==> config.mk <==
export PLATFORM = asap7
export DESIGN_NAME = ahb_lite_burst_master
export DESIGN_NICKNAME = d
export VERILOG_FILES = /design/src/rtl/ahb_lite_burst_master.sv
export SDC_FILE = /design/constraint.sdc
export NUM_CORES = 1
export LEC_CHECK = 0
export ABC_CLOCK_PERIOD_IN_PS = 520
export BUFFER_PORTS_ARGS = -buffer_cell BUFx3_ASAP7_75t_R
export CORE_ASPECT_RATIO = 1.1
export CORE_UTILIZATION = 48
export CORNER = TC
export CTS_CLUSTER_SIZE = 28
export DETAILED_ROUTE_END_ITERATION = 8
export GPL_ROUTABILITY_DRIVEN = 0
export GPL_TIMING_DRIVEN = 0
export HOLD_SLACK_MARGIN = 6.0
export PLACE_DENSITY_LB_ADDON = 0.05
export SLEW_MARGIN = 40
export SYNTH_ARGS = -nofsm -noshare
export SYNTH_HDL_FRONTEND = slang
export SYNTH_SLANG_ARGS = --single-unit
==> constraint.sdc <==
# times in ps, capacitances in fF
create_clock -name clk_i -period 520 [get_ports clk_i]
set_input_delay 104 -clock clk_i [delete_from_list [all_inputs] [get_ports clk_i]]
set_output_delay 104 -clock clk_i [all_outputs]
set_load 5 [all_outputs]
==> src/rtl/ahb_lite_burst_master.sv <==
// Command-driven AHB-Lite burst master: one {addr,size,burst,len} command becomes a pipelined NONSEQ/SEQ sequence.
// Optional BUSY insertion for stalled write data is enabled with `define AHB_LITE_MASTER_BUSY_EN.
module ahb_lite_burst_master #(
  parameter int ADDR_WIDTH = 32,
  parameter int DATA_WIDTH = 32
) (
  input  logic                  clk_i,
  input  logic                  rst_n_i,
  input  logic                  cmd_valid_i,
  output logic                  cmd_ready_o,
  input  logic [ADDR_WIDTH-1:0] cmd_addr_i,
  input  logic                  cmd_write_i,
  input  logic [2:0]            cmd_size_i,
  input  logic [2:0]            cmd_burst_i,
  input  logic [7:0]            cmd_len_i,
  input  logic [3:0]            cmd_prot_i,
  input  logic [DATA_WIDTH-1:0] wr_data_i,
`ifdef AHB_LITE_MASTER_BUSY_EN
  input  logic                  wr_valid_i,
`endif
  output logic                  wr_ready_o,
  output logic [DATA_WIDTH-1:0] rd_data_o,
  output logic                  rd_valid_o,
  output logic                  done_o,
  output logic                  err_o,
  output logic [ADDR_WIDTH-1:0] haddr_o,
  output logic [1:0]            htrans_o,
  output logic                  hwrite_o,
  output logic [2:0]            hsize_o,
  output logic [2:0]            hburst_o,
  output logic [3:0]            hprot_o,
  output logic [DATA_WIDTH-1:0] hwdata_o,
  input  logic [DATA_WIDTH-1:0] hrdata_i,
  input  logic                  hready_i,
  input  logic                  hresp_i
);

  localparam logic [1:0] AHB_TRANS_IDLE   = 2'b00;
  localparam logic [1:0] AHB_TRANS_BUSY   = 2'b01;
  localparam logic [1:0] AHB_TRANS_NONSEQ = 2'b10;
  localparam logic [1:0] AHB_TRANS_SEQ    = 2'b11;

  localparam logic [2:0] AHB_BURST_SINGLE = 3'd0;
  localparam logic [2:0] AHB_BURST_INCR   = 3'd1;
  localparam logic [2:0] AHB_BURST_WRAP4  = 3'd2;
  localparam logic [2:0] AHB_BURST_INCR4  = 3'd3;
  localparam logic [2:0] AHB_BURST_WRAP8  = 3'd4;
  localparam logic [2:0] AHB_BURST_INCR8  = 3'd5;
  localparam logic [2:0] AHB_BURST_WRAP16 = 3'd6;
  localparam logic [2:0] AHB_BURST_INCR16 = 3'd7;

  localparam logic [2:0] S_IDLE  = 3'd0;
  localparam logic [2:0] S_ADDR  = 3'd1;
  localparam logic [2:0] S_BURST = 3'd2;
  localparam logic [2:0] S_LAST  = 3'd3;
  localparam logic [2:0] S_ERR   = 3'd4;

  logic [2:0]            state;
  logic [7:0]            beats_left;
  logic                  dp_valid;

  logic                  addr_acc;
  logic                  busy_hold;
  logic [ADDR_WIDTH-1:0] step;
  logic [ADDR_WIDTH-1:0] wrap_mask;
  logic [ADDR_WIDTH-1:0] next_addr;
  logic [1:0]            next_kind;
  logic [7:0]            cmd_beats_m1;
`ifdef AHB_LITE_MASTER_BUSY_EN
  logic [1:0]            cur_kind;
`endif

  // Next-beat address generation, beat count decode and write-stall decision.
  always_comb begin
    addr_acc = hready_i && htrans_o[1];
    step     = ADDR_WIDTH'(1'b1) << hsize_o;
    case (hburst_o)
      AHB_BURST_WRAP4:  wrap_mask = (step << 2) - ADDR_WIDTH'(1'b1);
      AHB_BURST_WRAP8:  wrap_mask = (step << 3) - ADDR_WIDTH'(1'b1);
      AHB_BURST_WRAP16: wrap_mask = (step << 4) - ADDR_WIDTH'(1'b1);
      default:          wrap_mask = '1;
    endcase
    // With an all-ones mask this reduces to a plain increment.
    next_addr = (haddr_o & ~wrap_mask) | ((haddr_o + step) & wrap_mask);
    if (hburst_o == AHB_BURST_INCR && next_addr[9:0] == 10'd0) begin
      next_kind = AHB_TRANS_NONSEQ;
    end else begin
      next_kind = AHB_TRANS_SEQ;
    end
    case (cmd_burst_i)
      AHB_BURST_SINGLE: cmd_beats_m1 = 8'd0;
      AHB_BURST_INCR:   cmd_beats_m1 = cmd_len_i;
      AHB_BURST_WRAP4,
      AHB_BURST_INCR4:  cmd_beats_m1 = 8'd3;
      AHB_BURST_WRAP8,
      AHB_BURST_INCR8:  cmd_beats_m1 = 8'd7;
      AHB_BURST_WRAP16,
      AHB_BURST_INCR16: cmd_beats_m1 = 8'd15;
      default:          cmd_beats_m1 = 8'd0;
    endcase
`ifdef AHB_LITE_MASTER_BUSY_EN
    busy_hold = hwrite_o && !wr_valid_i &&
                !(beats_left == 8'd1 && hburst_o != AHB_BURST_INCR);
    if (hburst_o == AHB_BURST_INCR && haddr_o[9:0] == 10'd0) begin
      cur_kind = AHB_TRANS_NONSEQ;
    end else begin
      cur_kind = AHB_TRANS_SEQ;
    end
`else
    busy_hold = 1'b0;
`endif
  end

  assign wr_ready_o = addr_acc && hwrite_o;

  // Command FSM, address-phase pipeline and data-phase completion.
  always_ff @(posedge clk_i or negedge rst_n_i) begin
    if (!rst_n_i) begin
      state       <= S_IDLE;
      beats_left  <= 8'd0;
      dp_valid    <= 1'b0;
      cmd_ready_o <= 1'b0;
      rd_data_o   <= '0;
      rd_valid_o  <= 1'b0;
      done_o      <= 1'b0;
      err_o       <= 1'b0;
      haddr_o     <= '0;
      htrans_o    <= AHB_TRANS_IDLE;
      hwrite_o    <= 1'b0;
      hsize_o     <= 3'd0;
      hburst_o    <= 3'd0;
      hprot_o     <= 4'd0;
      hwdata_o    <= '0;
    end else begin
      rd_valid_o <= 1'b0;
      done_o     <= 1'b0;
      err_o      <= 1'b0;
      if (wr_ready_o) begin
        hwdata_o <= wr_data_i;
      end
      case (state)
        S_IDLE: begin
          cmd_ready_o <= 1'b1;
          if (cmd_valid_i && cmd_ready_o) begin
            cmd_ready_o <= 1'b0;
            haddr_o     <= cmd_addr_i;
            hwrite_o    <= cmd_write_i;
            hsize_o     <= cmd_size_i;
            hburst_o    <= cmd_burst_i;
            hprot_o     <= cmd_prot_i;
            beats_left  <= cmd_beats_m1;
            state       <= S_ADDR;
`ifdef AHB_LITE_MASTER_BUSY_EN
            htrans_o    <= (cmd_write_i && !wr_valid_i) ? AHB_TRANS_IDLE : AHB_TRANS_NONSEQ;
`else
            htrans_o    <= AHB_TRANS_NONSEQ;
`endif
          end
        end
        S_ADDR, S_BURST: begin
          if (dp_valid && hresp_i) begin
            // First ERROR cycle cancels the pending address phase.
            htrans_o <= AHB_TRANS_IDLE;
            if (hready_i) begin
              state       <= S_IDLE;
              cmd_ready_o <= 1'b1;
              dp_valid    <= 1'b0;
              done_o      <= 1'b1;
              err_o       <= 1'b1;
            end else begin
              state <= S_ERR;
            end
          end else if (hready_i) begin
            if (dp_valid && !hwrite_o) begin
              rd_valid_o <= 1'b1;
              rd_data_o  <= hrdata_i;
            end
            dp_valid <= addr_acc;
            if (addr_acc) begin
              if (beats_left == 8'd0) begin
                htrans_o <= AHB_TRANS_IDLE;
                state    <= S_LAST;
              end else begin
                haddr_o    <= next_addr;
                beats_left <= beats_left - 8'd1;
                htrans_o   <= busy_hold ? AHB_TRANS_BUSY : next_kind;
                state      <= S_BURST;
              end
            end
`ifdef AHB_LITE_MASTER_BUSY_EN
            else if (htrans_o == AHB_TRANS_BUSY) begin
              if (wr_valid_i) begin
                htrans_o <= cur_kind;
              end
            end else if (wr_valid_i) begin
              htrans_o <= AHB_TRANS_NONSEQ;
            end
`endif
          end
        end
        S_LAST: begin
          if (hresp_i) begin
            if (hready_i) begin
              state       <= S_IDLE;
              cmd_ready_o <= 1'b1;
              dp_valid    <= 1'b0;
              done_o      <= 1'b1;
              err_o       <= 1'b1;
            end else begin
              state <= S_ERR;
            end
          end else if (hready_i) begin
            if (!hwrite_o) begin
              rd_valid_o <= 1'b1;
              rd_data_o  <= hrdata_i;
            end
            state       <= S_IDLE;
            cmd_ready_o <= 1'b1;
            dp_valid    <= 1'b0;
            done_o      <= 1'b1;
          end
        end
        S_ERR: begin
          if (hready_i) begin
            state       <= S_IDLE;
            cmd_ready_o <= 1'b1;
            dp_valid    <= 1'b0;
            done_o      <= 1'b1;
            err_o       <= 1'b1;
          end
        end
        default: begin
          state    <= S_IDLE;
          htrans_o <= AHB_TRANS_IDLE;
          dp_valid <= 1'b0;
        end
      endcase
    end
  end

endmodule

==> flow_metrics.env <==
export IMPL_die_w_um=16.1
export IMPL_ys_top_cells_by_area="DFFASRHQNx1 (45%), AO21x1 (12%), NOR2x1 (7.1%), INVx1 (5.7%), OR3x1 (3.6%)"
export IMPL_wl_um=2740
export IMPL_relSlewSlack=0.678
export IMPL_place_ws_ps=-38.9
export IMPL_rsz0062_at_grt="false"
export IMPL_synth_area_per_cell_um2=0.130
export IMPL_hold_slack_ps=22.2
export IMPL_firstDrtPassIters=4
export IMPL_grt_max_degree=50
export IMPL_start_kind="register"
export IMPL_m2_usage=0.260
export IMPL_h_tree_depth=4
export IMPL_core_um2=217
export IMPL_nets=1321
export IMPL_io_pins=234
export IMPL_synth_top_area_share=0.450
export IMPL_fp_row_count=57
export IMPL_hold_viol=0
export IMPL_netlist_instances=812
export IMPL_io_buffers=232
export IMPL_synth_cell_types=32
export IMPL_syn_area_um2=105
export IMPL_grt_m3_usage=0.239
export IMPL_drc=0
export IMPL_placed_cell_area_um2=136
export IMPL_maxCapViolCount=0
export IMPL_setup_ws_ps=10.6
export IMPL_dieArea_um2=283
export IMPL_antennaDiodeCount=0
export IMPL_fin_crit_sh=0.980
export IMPL_min_period_ps=509
export IMPL_grt_use_m4=0.0345
export IMPL_cts_buffers=17
export IMPL_finalClockSkew_ps=6.04
export IMPL_worstPathMaxFanout=10
export IMPL_final_area_um2=142
export IMPL_grt_pass1_vias=8351
export IMPL_ys_seq_elements=125
export IMPL_power_leakage_nw=104
export IMPL_grtUsageTotal=0.117
export IMPL_irDropWorstVdd_v=0.00419
export IMPL_clock_sinks=125
export IMPL_path_clk_slew_ps=16
export IMPL_drt_iter0_markers=227
export IMPL_grt_pass1_wl_um=4240
export IMPL_cts_root_buffer="BUFx4"
export IMPL_power_density_nw_per_um2=16800
export IMPL_critical_path_class="register to register"
export IMPL_slew_violations=0
export IMPL_critPathCaptureType="register"
export IMPL_yosysWarningCount=1
export IMPL_detail_route_antenna_nets=0
export IMPL_final_layout_size_suffix_gt1_frac=0.349
export IMPL_fmax_mhz=1960
export IMPL_num_vias=8917
export IMPL_hpwl_um=2090
export IMPL_wl_per_cell_um=2.07
export IMPL_grt_overflow_total=0
export IMPL_finalSetupViolations=0
export IMPL_hp_class="input port to asynchronous set/reset pin"
export IMPL_cp_data_arrival_time_ps=585
export IMPL_ys_seq_area_frac=0.450
export IMPL_clock_path_buffers=2
export IMPL_start_util=0.486
export IMPL_status="finished clean"
export IMPL_vias_per_cell=6.72
export IMPL_tightestPinTransition_ps=103
export IMPL_post_route_util=0.654
export IMPL_clk_latency_ps=85
export IMPL_die_h_um=17.5
export IMPL_required_ps=596
export IMPL_top_usage_layer="M2"
export IMPL_synth_largest_area_cell="DFFASRHQNx1"
export IMPL_finalPower_w=0.00238
export IMPL_cts_tree="built"
export IMPL_areaGrowthSynthToFinish_pct=34.7
[cell type report]
class,instances,area [um^2]
buffer,48,3.81
clock buffer,21,4.16
clock inverter,10,0.962
fill,1254,75.0
inverter,139,6.09
multi-input combinational,499,48.3
sequential,125,47.4
tap,114,3.32
tie,125,5.47
timing repair buffer,245,22.4
[worst max-delay path, cell delays in order (launching register included)]
cell and delay, ps:
DFFASRHQNx1 58, BUFx6f 20, INVx1 10, BUFx4f 24
OR3x1 37, FAx1 32, INVx1 18, OR3x1 33
OR5x1 47, OA211x2 44, AO21x2 31, AO21x2 31
OR3x2 43, OR5x1 49, AND3x1 19
[state kept, by name, summed over array words and instances, names as in the netlist]
register	flops
cmd_ready_o	1
rd_valid_o	1
done_o	1
dp_valid	1
hwrite_o	1
haddr_o	32
hwdata_o	32
hprot_o	4
err_o	1
hsize_o	3
state	3
hburst_o	3
rd_data_o	32
beats_left	8
htrans_o	2
[per-layer routing]
| layer | routed length [um] | vias up | share of wire |
|---|---|---|---|
| M2 | 954 | 4755 | 0.35 |
| M6 | 0 | 0 | 0 |
| M7 | 0 | - | 0 |
| M4 | 288 | 163 | 0.11 |
| M1 | - | 3361 | - |
| M5 | 152 | 2 | 0.055 |
| M3 | 1340 | 636 | 0.49 |
[power by group]
group / internal (W) / switching [W] / leakage [nW]
combinational: 0.000658 / 0.000810 / 74.9
clock: 0.000175 / 0.000129 / 7.37
sequential: 0.000486 / 0.000124 / 21.7
[through the flow]
| stage | setup TNS (ps) | cells |
|---|---|---|
| detailed placement | -171 | 1285 |
| CTS | 0 | 1323 |
| floorplan | 0 | 936 |
| global placement | -133 | 1282 |
| finish | 0 | 1326 |
| global route | 0 | 1326 |
[logic make-up after synthesis]
family          count (synthesis)  share of synthesized area
compound gates                244                      0.230
xor+xnor                       10                     0.0152
fa+ha+maj                       5                    0.00692
other cells                     1                   0.000415
buf+inv                       187                     0.0920
simple gates                  240                      0.206
flops                         125                      0.450
[placed cells by master, fill, tap and decap left out, types with 2 or more instances in the layout]
| cell type | synthesis | routed |
|---|---|---|
| OR4x1 | 12 | 12 |
| OR5x1 | 11 | 11 |
| AOI22x1 | 5 | 5 |
| BUFx3 | 2 | 243 |
| OA211x2 | 12 | 12 |
| INVx1 | 138 | 138 |
| AND2x2 | 21 | 21 |
| AOI21x1 | 12 | 12 |
| MAJx2 | 4 | 4 |
| BUFx6f | 1 | 4 |
| AO21x2 | 0 | 2 |
| TIEHIx1 | 1 | 125 |
| AND5x1 | 2 | 2 |
| AND3x1 | 27 | 27 |
| OA21x2 | 33 | 33 |
| NOR2x1 | 85 | 85 |
| AO22x1 | 2 | 2 |
| AO32x1 | 21 | 21 |
| OAI21x1 | 13 | 13 |
| AO21x1 | 141 | 139 |
| OR2x2 | 15 | 15 |
| BUFx10 | 0 | 19 |
| NAND2x1 | 20 | 20 |
| OR3x1 | 43 | 42 |
| INVx5 | 0 | 4 |
| INVx3 | 0 | 2 |
| NAND3x1 | 2 | 2 |
| AND4x1 | 2 | 2 |
| BUFx2 | 45 | 42 |
| XNOR2x2 | 9 | 9 |
| DFFASRHQNx1 | 125 | 125 |
| BUFx24 | 0 | 2 |
| OAI22x1 | 4 | 4 |
| INVx4 | 0 | 2 |
| INVx6 | 0 | 2 |
[cells in the mapped netlist (all sizes together)]
cell and number:
TIEHI 1, INV 139, AND5 2, AND2 21, NAND2 20, AO22 2
AO21 141, AOI21 12, OR2 15, OA211 12, AND3 27, AO32 21
OR5 11, BUF 48, OR3 43, XOR2 1, NAND3 2, NOR2 85
AO221 1, AND4 2, XNOR2 9, OAI21 13, DFFASRHQN 125, OR4 12
OA21 33, MAJ 4, FA 1, OAI22 4, AOI22 5
[final timing paths]
check,to,slack [ps],startpoint,cells past startpoint
worst min register to register,haddr_o[10],62,haddr_o[10],1
worst max register to register,haddr_o[28],11,hsize_o[1],14
max in group asynchronous,hwdata_o[30],390,rst_n_i,4
worst max-delay path,haddr_o[28],11,hsize_o[1],14
worst min-delay path,rd_data_o[30],22,rst_n_i,2
min in group clk_i,hwdata_o[17],38,wr_data_i[17],2
[repair_timing]
| action | CTS | global route |
|---|---|---|
| resized for setup | 1 | 2 |
| pin swaps | 3 | 3 |
| hold endpoints to repair | 1 | 0 |
| endpoints found under the setup margin | 11 | 4 |
| setup buffers | 6 | 3 |
| hold buffers | 1 | 0 |
No activity file was read; power rests on OpenSTA's default activity.
